--- config.mk ---
export PLATFORM = asap7
export DESIGN_NAME = mem_arbiter
export DESIGN_NICKNAME = d
export VERILOG_FILES = /design/src/rtl/mem_arbiter.sv
export SDC_FILE = /design/constraint.sdc
export NUM_CORES = 1
export LEC_CHECK = 0
export ABC_AREA = 1
export BUFFER_PORTS_ARGS = -buffer_cell BUFx2_ASAP7_75t_R
export CORE_ASPECT_RATIO = 1.2
export CORE_MARGIN = 1.2
export CORE_UTILIZATION = 45
export CORNER = BC
export DETAILED_ROUTE_END_ITERATION = 6
export HOLD_SLACK_MARGIN = 2.0
export PLACE_DENSITY = 0.68
export SYNTH_ARGS = -nofsm -noshare
export SYNTH_HDL_FRONTEND = slang
export SYNTH_SLANG_ARGS = --single-unit
--- constraint.sdc ---
# times in ps, capacitances in fF
create_clock -name clk -period 500 [get_ports clk]
set_input_delay 50 -clock clk [delete_from_list [all_inputs] [get_ports clk]]
set_output_delay 50 -clock clk [all_outputs]
set_load 0.5 [all_outputs]
--- src/rtl/mem_arbiter.sv ---
// Arbitrates the unified 16-bit memory between two-beat instruction fetches and one-beat data accesses.
// Optional fetch anti-starvation counter is enabled by defining MEM_ARB_STARVE_EN.
module mem_arbiter #(
    parameter int unsigned STARVE_MAX = 4
) (
    input  logic        clk,
    input  logic        rst,
    input  logic        if_req,
    input  logic [31:0] if_addr,
    input  logic        if_kill,
    output logic        if_valid,
    output logic [31:0] if_data,
    input  logic        me_req,
    input  logic        me_wr,
    input  logic [31:0] me_addr,
    input  logic [15:0] me_wdata,
    output logic        me_done,
    output logic [15:0] me_rdata,
    output logic        mem_req,
    output logic        mem_we,
    output logic [31:0] mem_addr,
    output logic [15:0] mem_wdata,
    input  logic [15:0] mem_rdata,
    input  logic        mem_ack,
    output logic        busy
);

    typedef enum logic [1:0] {
        IDLE  = 2'd0,
        IF_HI = 2'd1,
        IF_LO = 2'd2,
        DATA  = 2'd3
    } state_t;

    state_t      state;
    logic [15:0] hi_q;
    logic        kill_q;
    logic        lo_wait;
    logic        fetch_forced;
    logic        grant_data;
    logic        grant_fetch;

`ifdef MEM_ARB_STARVE_EN
    localparam int unsigned SW = $clog2(STARVE_MAX + 2);

    logic [SW-1:0] starve_q;

    always_comb begin
        fetch_forced = if_req && (starve_q == SW'(STARVE_MAX));
    end

    // Counts data grants that overtook a waiting fetch; saturates at the limit.
    always_ff @(posedge clk or posedge rst) begin
        if (rst) begin
            starve_q <= '0;
        end else if (grant_fetch) begin
            starve_q <= '0;
        end else if (grant_data && if_req && (starve_q != SW'(STARVE_MAX))) begin
            starve_q <= starve_q + SW'(1);
        end
    end
`else
    always_comb begin
        fetch_forced = 1'b0;
    end
`endif

    always_comb begin
        grant_data  = 1'b0;
        grant_fetch = 1'b0;
        if (state == IDLE) begin
            grant_data  = me_req && !fetch_forced;
            grant_fetch = if_req && !grant_data;
        end
    end

    always_ff @(posedge clk or posedge rst) begin
        if (rst) begin
            state     <= IDLE;
            hi_q      <= '0;
            kill_q    <= 1'b0;
            lo_wait   <= 1'b0;
            if_valid  <= 1'b0;
            if_data   <= '0;
            me_done   <= 1'b0;
            me_rdata  <= '0;
            mem_req   <= 1'b0;
            mem_we    <= 1'b0;
            mem_addr  <= '0;
            mem_wdata <= '0;
            busy      <= 1'b0;
        end else begin
            if_valid <= 1'b0;
            me_done  <= 1'b0;
            case (state)
                IDLE: begin
                    kill_q <= 1'b0;
                    if (grant_data) begin
                        state     <= DATA;
                        busy      <= 1'b1;
                        mem_req   <= 1'b1;
                        mem_we    <= me_wr;
                        mem_addr  <= me_addr;
                        mem_wdata <= me_wdata;
                    end else if (grant_fetch) begin
                        state    <= IF_HI;
                        busy     <= 1'b1;
                        mem_req  <= 1'b1;
                        mem_addr <= if_addr;
                    end
                end
                IF_HI: begin
                    if (if_kill) begin
                        kill_q <= 1'b1;
                    end
                    if (mem_ack) begin
                        hi_q    <= mem_rdata;
                        mem_req <= 1'b0;
                        lo_wait <= 1'b1;
                        state   <= IF_LO;
                    end
                end
                IF_LO: begin
                    if (if_kill) begin
                        kill_q <= 1'b1;
                    end
                    // First IF_LO cycle keeps mem_req low so each beat is a distinct request.
                    if (lo_wait) begin
                        lo_wait  <= 1'b0;
                        mem_req  <= 1'b1;
                        mem_addr <= mem_addr + 32'd1;
                    end else if (mem_ack) begin
                        mem_req <= 1'b0;
                        kill_q  <= 1'b0;
                        busy    <= 1'b0;
                        state   <= IDLE;
                        if (!(kill_q || if_kill)) begin
                            if_valid <= 1'b1;
                            if_data  <= {hi_q, mem_rdata};
                        end
                    end
                end
                DATA: begin
                    if (mem_ack) begin
                        if (!mem_we) begin
                            me_rdata <= mem_rdata;
                        end
                        me_done   <= 1'b1;
                        mem_req   <= 1'b0;
                        mem_we    <= 1'b0;
                        mem_wdata <= '0;
                        busy      <= 1'b0;
                        state     <= IDLE;
                    end
                end
                default: begin
                    state <= IDLE;
                end
            endcase
        end
    end

endmodule

# Yosys cells after proc, flatten, opt, wreduce, memory -nomap -nowiden
# Cells that the tools add are included.
# word_totals
ff_bits,121
inputBits,103
mem_count,0
ramBits,0
out_inout_bits,101
mem_bits_ro,0
latchBits,0
# classes
n_mux,38
shift,0
bitwise_logic,3
eq_ne,9
div,0
order_cmp,0
addsub,1
n_mul,0
reduce_logical,18
# op_table
operator,count
32-bit 2-to-1 mux,3
32-bit case mux with 2 select lines,1
32-bit by 1-bit adder with 32-bit output (second input constant),1
16-bit 2-to-1 mux,2
16-bit case mux with 2 select lines,1
1-bit 2-to-1 mux,20
3-bit AND reduction,5
2-bit 2-to-1 mux,5
2-bit != test (second input constant),5
1-bit case mux with 3 select lines,3
2-bit case mux with 4 select lines,1
2-bit nonzero test,3
3-bit nonzero test,2
2-bit equality test (second input constant),2
1-bit case mux with 2 select lines,2
2-bit AND reduction,2
4-bit AND reduction,1
3-bit != test (second input constant),1
1-bit inverter,3
2-bit by 1-bit equality test with 1-bit output (second input constant),1
2-bit logical NOT,1
2-bit OR reduction,1
1-bit logical AND,1
1-bit logical NOT,1
1-bit logical OR,1

# Depth between registers and ports, before layout
# Gate-level depths: netlist of run 1.
# depth
ltp_word,6
depth_mapped,9

# Worst setup path after synthesis of run 1
# OpenSTA, ideal clock, no wires.
# synth_path
path_kind,register to register
startpoint,reg mem_addr[0]
endpoint,reg mem_addr[17]
arrival_ps,178.2
n_path_buf,0
slack_ps,306.8
t_required_ps,485.0
stages_incl_launch_ff,9
period_less_slack_ps,193.2
cell_sequence,DFFASRHQNx1 NOR2x2 NAND2x2 NOR2x2 NAND2x2 INVx3 AOI21x1 OAI21x1 AOI21x1
# synth_between
elab_chain_len,3
# synth_lines
item,line,text
from (decl),21,"output logic [31:0] mem_addr,"
from (signal assigned),103,mem_addr <= me_addr;
from (signal assigned),109,mem_addr <= if_addr;
from (signal assigned),131,mem_addr <= mem_addr + 32'd1;
32-bit by 1-bit adder with 32-bit output,131,
32-bit 2-to-1 mux,128,if (lo_wait) begin
32-bit case mux with 2 select lines,95,case (state)
# Every way passes these cells. The select of a mux whose other input is x is not followed.
# A chain may end at the register's enable or synchronous reset.

# Final worst setup path of run 1
# layout_path
startpoint,reg state[1]
endpoint,reg mem_addr[4]
# layout_between
elab_chain_len,4
elab_cells_between_ends,10
cone_classes,eq/ne: 3; mux: 4; reduce/logical: 3
# layout_lines
item,line,text
from (decl),35,state_t state;
from (signal assigned),79,state <= IDLE;
from (signal assigned),99,state <= DATA;
from (signal assigned),106,state <= IF_HI;
2-bit logical NOT,"71, 95",
1-bit 2-to-1 mux,71,if (state == IDLE) begin
3-bit != test (no source line) / 32-bit 2-to-1 mux (equally long branches),-,
3-bit AND reduction (no source line) / 32-bit case mux with 2 select lines (equally long branches),-,
# Several ways; a longest one is shown, not always the timed one.

==> impl_metrics.tcl, run 1 <==
set metrics [dict create \
    grt_usage 0.09936 \
    post-dp-hpwl_mm 1.915 \
    hold_class "input port to flip-flop" \
    crit_path_end "mem_addr[4]" \
    critical_path.reg2reg.endpoint "mem_addr[4]" \
    clock_sinks 121 \
    syn-instance-count 791 \
    drive_gt1_frac 0.3017 \
    power_density_nw_per_um2 18020 \
    leakage_nw 60.20 \
    rr_startpoint "state[1]" \
    hold_depth 2 \
    cts_tree "done" \
    cts.path.max_buffers 2 \
    gp_routability_congestion 0.5597 \
    hold_violations 0 \
    syn_avg_cell_area_um2 0.1319 \
    worst_pin_slew_ps 218.0 \
    cp_max_fo 38 \
    ys_seq_elements 121 \
    ir_drop_v 0.004859 \
    die-area_um2 311.0 \
    path_cells "AND2x2, NAND2x1, OA21x2, OA21x2, OA21x2" \
    synth_cell_types 30 \
    antenna_left 0 \
    finalCriticalPeriod_ps 325.8 \
    grt_pass1_vias 7609 \
    diodes 0 \
    crit_type "flip-flop to flip-flop" \
    finalCritPeriodShare 0.6516 \
    rrSetupSlack_ps 174 \
    finClkSkew_ps 4.822 \
    slowest_stage "NAND2x1" \
    drv_cap 0 \
    path_common_cell "OA21x2" \
    ys_seq_area_frac 0.4396 \
    endpoint_kind "flip-flop" \
    io_buffers 203 \
    drv_slew 0 \
    wl_per_cell_um 2.018 \
    status "complete, no violations" \
    required_ps 547 \
    hold_ws_ps 4.634 \
    rows 61 \
    clkTransAtPathRegs_ps 13 \
    grt_overflow 0 \
    die_height_um 19.08 \
    cp_slowest_stage_delay_ps 104 \
    grt_pass1_wl_mm 3.936 \
    ys_warn_count 1 \
    grt_setup_unrepaired "no" \
    startpoint_type "flip-flop" \
    initial_core_util 0.4583 \
    worst_ep_arrival_time_ps 373 \
    root_buffer "BUFx4" \
    grt_max_degree 50 \
    drc 0 \
    synthesis.area_um2 104.3 \
    vias_per_cell 6.454 \
    clkLatencyLatePin_ps 64 \
    setup_viol_count_final 0 \
    dr.pass1.iters 4 \
    final_net_count 1227 \
    max_slew_margin 0.3186 \
    fin_setup_tns_ps 0 \
    area_growth_syn_to_layout_pct 26.98 \
    vias 8126 \
    critPathLaunch "state[1]" \
    wl_mm 2.541 \
    io_pins 204 \
    htreeDepth 4 \
    fmax_mhz 3070 \
    ctsResizeCount 0 \
    dieWidth_um 16.30 \
    numCtsBuffers 17 \
    fp.coreArea_um2 227.7 \
    finalPower_w 0.002387 \
    dr.first_iter.drc_count 156 \
    r2r_cells 5 \
]
-- metrics by stage --
stage,area [um^2],instances,utilization,worst slack (ps)
CTS,131.9,1251,0.5794,178.7
detailed placement,124.3,1197,0.5459,182.2
floorplan,109.6,911,-,225.6
global placement,124.0,1196,0.5444,180.9
finish,132.5,1259,0.5820,174.2
global route,132.5,1259,0.5820,164.9
-- metal layers --
metal	wire, um	GRT usage	vias up
M3	1243	0.2009	497
M4	268	0.03716	134
M6	0	0	0
M5	134	0.03696	2
M2	894	0.2132	4387
M1	-	-	3106
M7	0	0	-
-- how the worst min path moves through the flow --
stage                             start      endpoint  slack [ps]
after floorplan             mem_addr[3]   mem_addr[3]          43
after global placement      mem_addr[3]   mem_addr[3]          45
after detailed placement    mem_addr[3]   mem_addr[3]          45
after CTS                  mem_rdata[2]   me_rdata[2]           2
after global routing      mem_rdata[12]  me_rdata[12]           2
final                     mem_rdata[12]  me_rdata[12]           5
-- cells in the final DEF, fill, tap and decap left out, drive strengths merged --
| master | Yosys | layout |
|---|---|---|
| OR2 | 3 | 3 |
| OA21 | 24 | 24 |
| NAND3 | 4 | 4 |
| TIEHI | 1 | 121 |
| INV | 133 | 143 |
| AOI22 | 5 | 5 |
| BUF | 44 | 255 |
| OAI22 | 3 | 3 |
| AND2 | 29 | 29 |
| NOR2 | 87 | 87 |
| NOR3 | 7 | 7 |
| NAND2 | 67 | 67 |
| AND3 | 54 | 54 |
| AOI21 | 50 | 50 |
| CKINVDC | 0 | 5 |
| AND4 | 2 | 2 |
| DFFASRHQN | 121 | 121 |
| OR4 | 3 | 3 |
| AO32 | 18 | 18 |
| AO21 | 107 | 107 |
| OAI21 | 29 | 29 |
-- worst max-delay path, delay by kind of cell, from the launching register on --
family          cells  cell delay (ps)
flops               1               65
simple gates        2              162
compound gates      3               68
-- power breakdown --
part | internal, W | switching, W | leakage (nW)
sequential | 0.000618 | 0.000159 | 13.9
combinational | 0.000555 | 0.000653 | 41.8
clock | 0.000214 | 0.000190 | 4.49
-- cell usage after synthesis --
library cell,number,area share
AOI22x1,5,0.0070
INVx1,127,0.053
OR2x2,3,0.0025
AO32x1,18,0.020
DFFASRHQNx1,121,0.44
BUFx3,10,0.0084
BUFx2,24,0.017
BUFx12f,3,0.0075
NOR3x1,7,0.011
BUFx6f,5,0.0070
OR4x2,1,0.0011
AO21x1,107,0.090
OAI21x1,29,0.032
NOR2x2,4,0.0056
AOI21x1,50,0.056
OR4x1,2,0.0020
OA21x2,24,0.023
NAND2x1,62,0.052
AND2x2,29,0.024
NOR2x1,83,0.070
INVx2,3,0.0017
INVx3,2,0.0014
AND3x1,54,0.045
NAND2x2,5,0.0070
INVx4,1,0.00084
AND4x1,2,0.0020
TIEHIx1,1,0.00042
BUFx4f,2,0.0022
NAND3x1,4,0.0061
OAI22x1,3,0.0042
-- sequential cells by signal (all words and copies together) (netlist names), 2 cells and up --
signal     cells
hi_q          16
if_data       32
me_rdata      16
mem_addr      32
mem_wdata     16
state          2
-- logic make-up after synthesis --
family	share of synthesized area
compound gates	0.2328
buf+inv	0.09906
flops	0.4396
other cells	0.0004192
simple gates	0.2282
-- layout make-up --
type	count	area, um^2
Fill cell	1328	95.18
Tap cell	122	3.558
Sequential cell	121	45.87
Tie cell	121	5.293
Clock buffer	17	3.368
Clock inverter	15	2.668
Timing Repair Buffer	238	17.66
Multi-Input combinational cell	492	48.10
Inverter	133	5.992
-- timing repair --
| action | 4_1_cts | 5_1_grt |
|---|---|---|
| hold endpoints to repair | 25 | 11 |
| setup buffers | 0 | 0 |
| hold buffers | 22 | 8 |
(Power assumes the default switching activity.)
==> run 2, diff against run 1 <==
==> constraint.sdc (replaced) <==
# times in ps, capacitances in fF
create_clock -name clk -period 304 [get_ports clk]
set_input_delay 30.4 -clock clk [delete_from_list [all_inputs] [get_ports clk]]
set_output_delay 30.4 -clock clk [all_outputs]
set_load 0.5 [all_outputs]
==> impl_metrics.tcl, run 2 (synthesis gave the netlist of run 1 again) <==
set metrics [dict create \
    ir_drop_v 0.008717 \
    grt_max_degree 49 \
    drv_cap 0 \
    cp_max_fo 48 \
    post-dp-hpwl_mm 1.939 \
    io_pins 204 \
    grt_pass1_vias 7963 \
    finalCriticalPeriod_ps 252.5 \
    cts.path.max_buffers 2 \
    reg_top3 "if_data: 32 flops, mem_addr: 32 flops" \
    io_buffers 203 \
    ctsHoldBuffers 110 \
    layout_common_cells "325 x BUFx2, 126 x INVx1, 121 x DFFASRHQNx1, 121 x TIEHIx1, 107 x AO21x1" \
    gp_routability_congestion 0.5623 \
    grt_usage 0.1044 \
    fp.coreArea_um2 227.7 \
    required_ps 352 \
    initial_core_util 0.4583 \
    power_frac_seq 0.321 \
    antenna_left 0 \
    die-area_um2 311.0 \
    use_m3 0.2126 \
    busiest_layer "M2" \
    vias_per_cell 6.411 \
    finalCritPeriodShare 0.8306 \
    setup_viol_count_final 0 \
    htreeDepth 4 \
    worst_pin_slew_ps 123.4 \
    crit_type "flip-flop to flip-flop" \
    fmax_mhz 3960 \
    rows 61 \
    endpoint_kind "flip-flop" \
    grtUsagem2 0.2315 \
    netSwitchingPower_w 0.001669 \
    startpoint_type "flip-flop" \
    dr.pass1.iters 4 \
    diodes 0 \
    status "complete, no violations" \
    numCtsBuffers 17 \
    gr-usage-m4 0.03324 \
    grt_setup_unrepaired "no" \
    worst_ep_arrival_time_ps 300 \
    dieWidth_um 16.30 \
    final_common_cell "BUFx2" \
    p_int_w 0.002315 \
    cts_setup_buffers 0 \
    ctsResizeCount 0 \
    drv_slew 0 \
    combPwrFrac 0.512 \
    grt_pass1_wl_mm 4.147 \
    final_util 0.6148 \
    power_frac_clock 0.167 \
    clkLatencyLatePin_ps 64 \
    power_density_nw_per_um2 28470 \
    die_height_um 19.08 \
    clock_sinks 121 \
    max_slew_margin 0.6145 \
    clkTransAtPathRegs_ps 13 \
    grt_overflow 0 \
    root_buffer "BUFx4" \
    drc 0 \
    wl_per_cell_um 1.978 \
    fin_setup_tns_ps 0 \
    final_net_count 1328 \
    wl_mm 2.690 \
    hold_violations 0 \
    cts_tree "done" \
    leakage_nw 64.80 \
    swShare 0.4189 \
    finClkSkew_ps 5.359 \
    area_growth_syn_to_layout_pct 34.15 \
    dr.first_iter.drc_count 186 \
    vias 8719 \
    hold_class "input port to flip-flop" \
    drive_gt1_frac 0.3586 \
]
==> run 2: metal layers <==
metal  routed length [um]  vias up
M1                      -     3308
M2                    937     4713
M3                   1344      560
M4                    284      138
M5                    124        0
M6                      0        0
M7                      0        -
==> run 2: final cells by class <==
type                    instances  area (um^2)
tie cells                     121        5.293
multi-input cells             492        48.10
clock buffers                  17        3.368
inverters                     133        5.992
repair buffers                339        24.98
clock inverters                15        2.829
flip-flops and latches        121        45.87
fillers                      1258        87.70
well taps                     122        3.558
==> run 2: critical path: stages, from the launching register on <==
cell and delay, ps:
DFFASRHQNx1 64, INVx4 13, NOR2x1 15, BUFx3 56, AOI22x1 22, NAND2x1 24, NOR2x1 16, INVx1 10
AO21x1 13
==> run 2: power by group through the flow <==
stage | Clock [W] | Sequential [W] | Combinational [W]
final | 0.000665 | 0.00128 | 0.00204
after global routing | 0.000690 | 0.00130 | 0.00215
after CTS | 0.000669 | 0.00128 | 0.00204
after detailed placement | 0 | 0.00129 | 0.00199
after global placement | 0 | 0.00129 | 0.00197
after floorplan | 0 | 0.00124 | 0.00167
==> run 2: stage by stage <==
step	instance area (um^2)	power [W]	hold WS (ps)	cells	setup slack (ps)
2_1_floorplan	109.6	0.002911	32.96	911	49.16
3_3_place_gp	124.9	0.003263	44.74	1206	60.17
3_5_place_dp	124.9	0.003279	44.95	1206	56.74
4_1_cts	139.1	0.003991	2.110	1348	53.34
5_1_grt	140.0	0.004138	1.321	1360	44.09
6_report	140.0	0.003985	4.132	1360	51.48
==> run 2: path summary, 6_finish.rpt <==
kind,start,endpoint,slack (ps),cells past startpoint
worst min-delay path,me_wdata[0],mem_wdata[0],4,4
worst max register to register,state[0],busy,51,8
worst max-delay path,state[0],busy,51,8
max in group asynchronous,rst,if_data[9],204,5
min in group asynchronous,rst,if_data[4],5,4
worst min register to register,mem_addr[3],mem_addr[3],45,1
==> run 3, diff against run 2 <==
--- a/config.mk
+++ b/config.mk
@@ -13,7 +13,7 @@
 export CORNER = BC
 export DETAILED_ROUTE_END_ITERATION = 6
 export HOLD_SLACK_MARGIN = 2.0
-export PLACE_DENSITY = 0.68
+export PLACE_DENSITY = 0.71
 export SYNTH_ARGS = -nofsm -noshare
 export SYNTH_HDL_FRONTEND = slang
 export SYNTH_SLANG_ARGS = --single-unit
==> constraint.sdc (replaced) <==
# times in ps, capacitances in fF
create_clock -name clk -period 220 [get_ports clk]
set_input_delay 22 -clock clk [delete_from_list [all_inputs] [get_ports clk]]
set_output_delay 22 -clock clk [all_outputs]
set_load 0.5 [all_outputs]
==> impl_metrics.tcl, run 3 (synthesis gave the netlist of run 1 again) <==
set metrics [dict create \
    status "complete, no violations" \
    fin_setup_tns_ps 0 \
    diodes 0 \
    finClkSkew_ps 5.597 \
    place_area_um2 126.4 \
    antenna_left 0 \
    vias 9178 \
    drc 0 \
    post-place-ws_ps 7.066 \
    drv_slew 0 \
    die-area_um2 311.0 \
    dieWidth_um 16.30 \
    max_slew_margin 0.7065 \
    finalCriticalPeriod_ps 216.4 \
    fin_area_um2 148.0 \
    worst_pin_slew_ps 93.92 \
    grtUsagem2 0.2270 \
    die_height_um 19.08 \
    fill_cells 1225 \
    fp.coreArea_um2 227.7 \
    gp_routability_congestion 0.5594 \
    dr.first_iter.drc_count 151 \
    area_growth_syn_to_layout_pct 41.87 \
    clock_sinks 121 \
    htreeDepth 4 \
    critPathTopFamily "buffers and inverters" \
    initial_core_util 0.4583 \
    root_buffer "BUFx4" \
    critPathLaunch "state[0]" \
    use_m3 0.2279 \
    grt_usage 0.1078 \
    grt_max_degree 42 \
    setup_viol_count_final 0 \
    cp_slowest_stage_delay_ps 58 \
    holdCritStartpoint "mem_ack" \
    crit_type "flip-flop to flip-flop" \
    wl_mm 2.746 \
    busiest_layer "M3" \
    leakage_nw 70.46 \
    drv_cap 0 \
    io_buffers 203 \
    vias_per_cell 6.278 \
    fmax_mhz 4621 \
    ir_drop_v 0.01127 \
    hold_class "input port to flip-flop" \
    path_buf_inv 4 \
    rr_startpoint "state[0]" \
    cp_max_fo 41 \
    cts_tree "done" \
    post-dp-hpwl_mm 1.957 \
    dr.pass1.iters 4 \
    clkTransAtPathRegs_ps 12 \
    grt_overflow 0 \
    worst_ep_arrival_time_ps 264 \
    hold_violations 0 \
    cts.path.max_buffers 2 \
    finalCritPeriodShare 0.9836 \
    reg_top3 "if_data: 32 flops, mem_addr: 32 flops" \
    grt_pass1_vias 8661 \
    drive_gt1_frac 0.4075 \
    rows 61 \
    final_common_cell "BUFx2" \
    endpoint_kind "flip-flop" \
    numCtsBuffers 17 \
    startpoint_type "flip-flop" \
    path_cells "INVx4, NOR2x1, BUFx10, AND2x2, INVx2, BUFx6f, AO21x1" \
    slowest_stage "DFFASRHQNx1" \
    gr-usage-m4 0.03653 \
    finalWorstSetupSlack_ps 3.615 \
    final_net_count 1430 \
    grt_pass1_wl_mm 4.313 \
    hold_ws_ps 4.020 \
    layout_common_cells "412 x BUFx2, 126 x INVx1, 121 x DFFASRHQNx1, 121 x TIEHIx1, 107 x AO21x1" \
    clkLatencyLatePin_ps 64 \
    required_ps 268 \
    io_pins 204 \
    power_density_nw_per_um2 38730 \
    wl_per_cell_um 1.878 \
]
-- run 3: changes by cell type in the layout (fill, tap and decap cells not counted), moves of 2 or more --
cell	change
BUFx2	+87
BUFx6f	+8
BUFx3	+5
INVx5	+2
-- run 3: layout make-up --
class	count	area, um^2	share of cell area
Sequential cell	121	45.87	0.3098
Multi-Input combinational cell	492	48.10	0.3249
Tap cell	122	3.558	0.02403
Clock inverter	15	2.624	0.01773
Timing Repair Buffer	441	33.23	0.2244
Clock buffer	17	3.368	0.02275
Inverter	133	6.007	0.04058
Tie cell	121	5.293	0.03575
-- run 3: repair_timing --
item	4_1_cts	5_1_grt
resized for setup	0	2
endpoints found under the setup margin	0	63
endpoints found under the hold margin	133	1
setup buffers	0	2
hold buffers	208	1
-- run 3: worst paths after layout --
path / end / slack [ps] / cells after the start
max: if_data[11] / 4 / 7
min: mem_req / 4 / 4
max reg2reg: if_data[11] / 4 / 7
min reg2reg: mem_wdata[10] / 46 / 2
max in group asynchronous: if_valid / 137 / 6
min in group asynchronous: if_data[24] / 9 / 5
-- run 3: power breakdown --
group | internal [W] | switching [W]
registers | 0.00140 | 0.000325
logic | 0.00148 | 0.00161
clock network | 0.000484 | 0.000436
total | 0.00337 | 0.00237
-- run 3: layer usage --
metal / wire length, um / vias up
M6: 0 / 0
M5: 134 / 0
M4: 318 / 136
M3: 1375 / 654
M2: 918 / 4876
M7: 0 / -
M1: - / 3512
-- run 3: metrics by stage --
step                  util  power (W)  cells
finish              0.6502   0.005733   1462
global route        0.6502   0.005947   1462
CTS                 0.6481   0.005698   1458
detailed placement  0.5552   0.004597   1218
global placement    0.5552   0.004573   1218
floorplan                -   0.004017    911
-- run 3: worst min-delay path, cell delays in order --
cell	delay, ps
BUFx2	11
BUFx2	22
AO21x1	17
NAND2x1	5
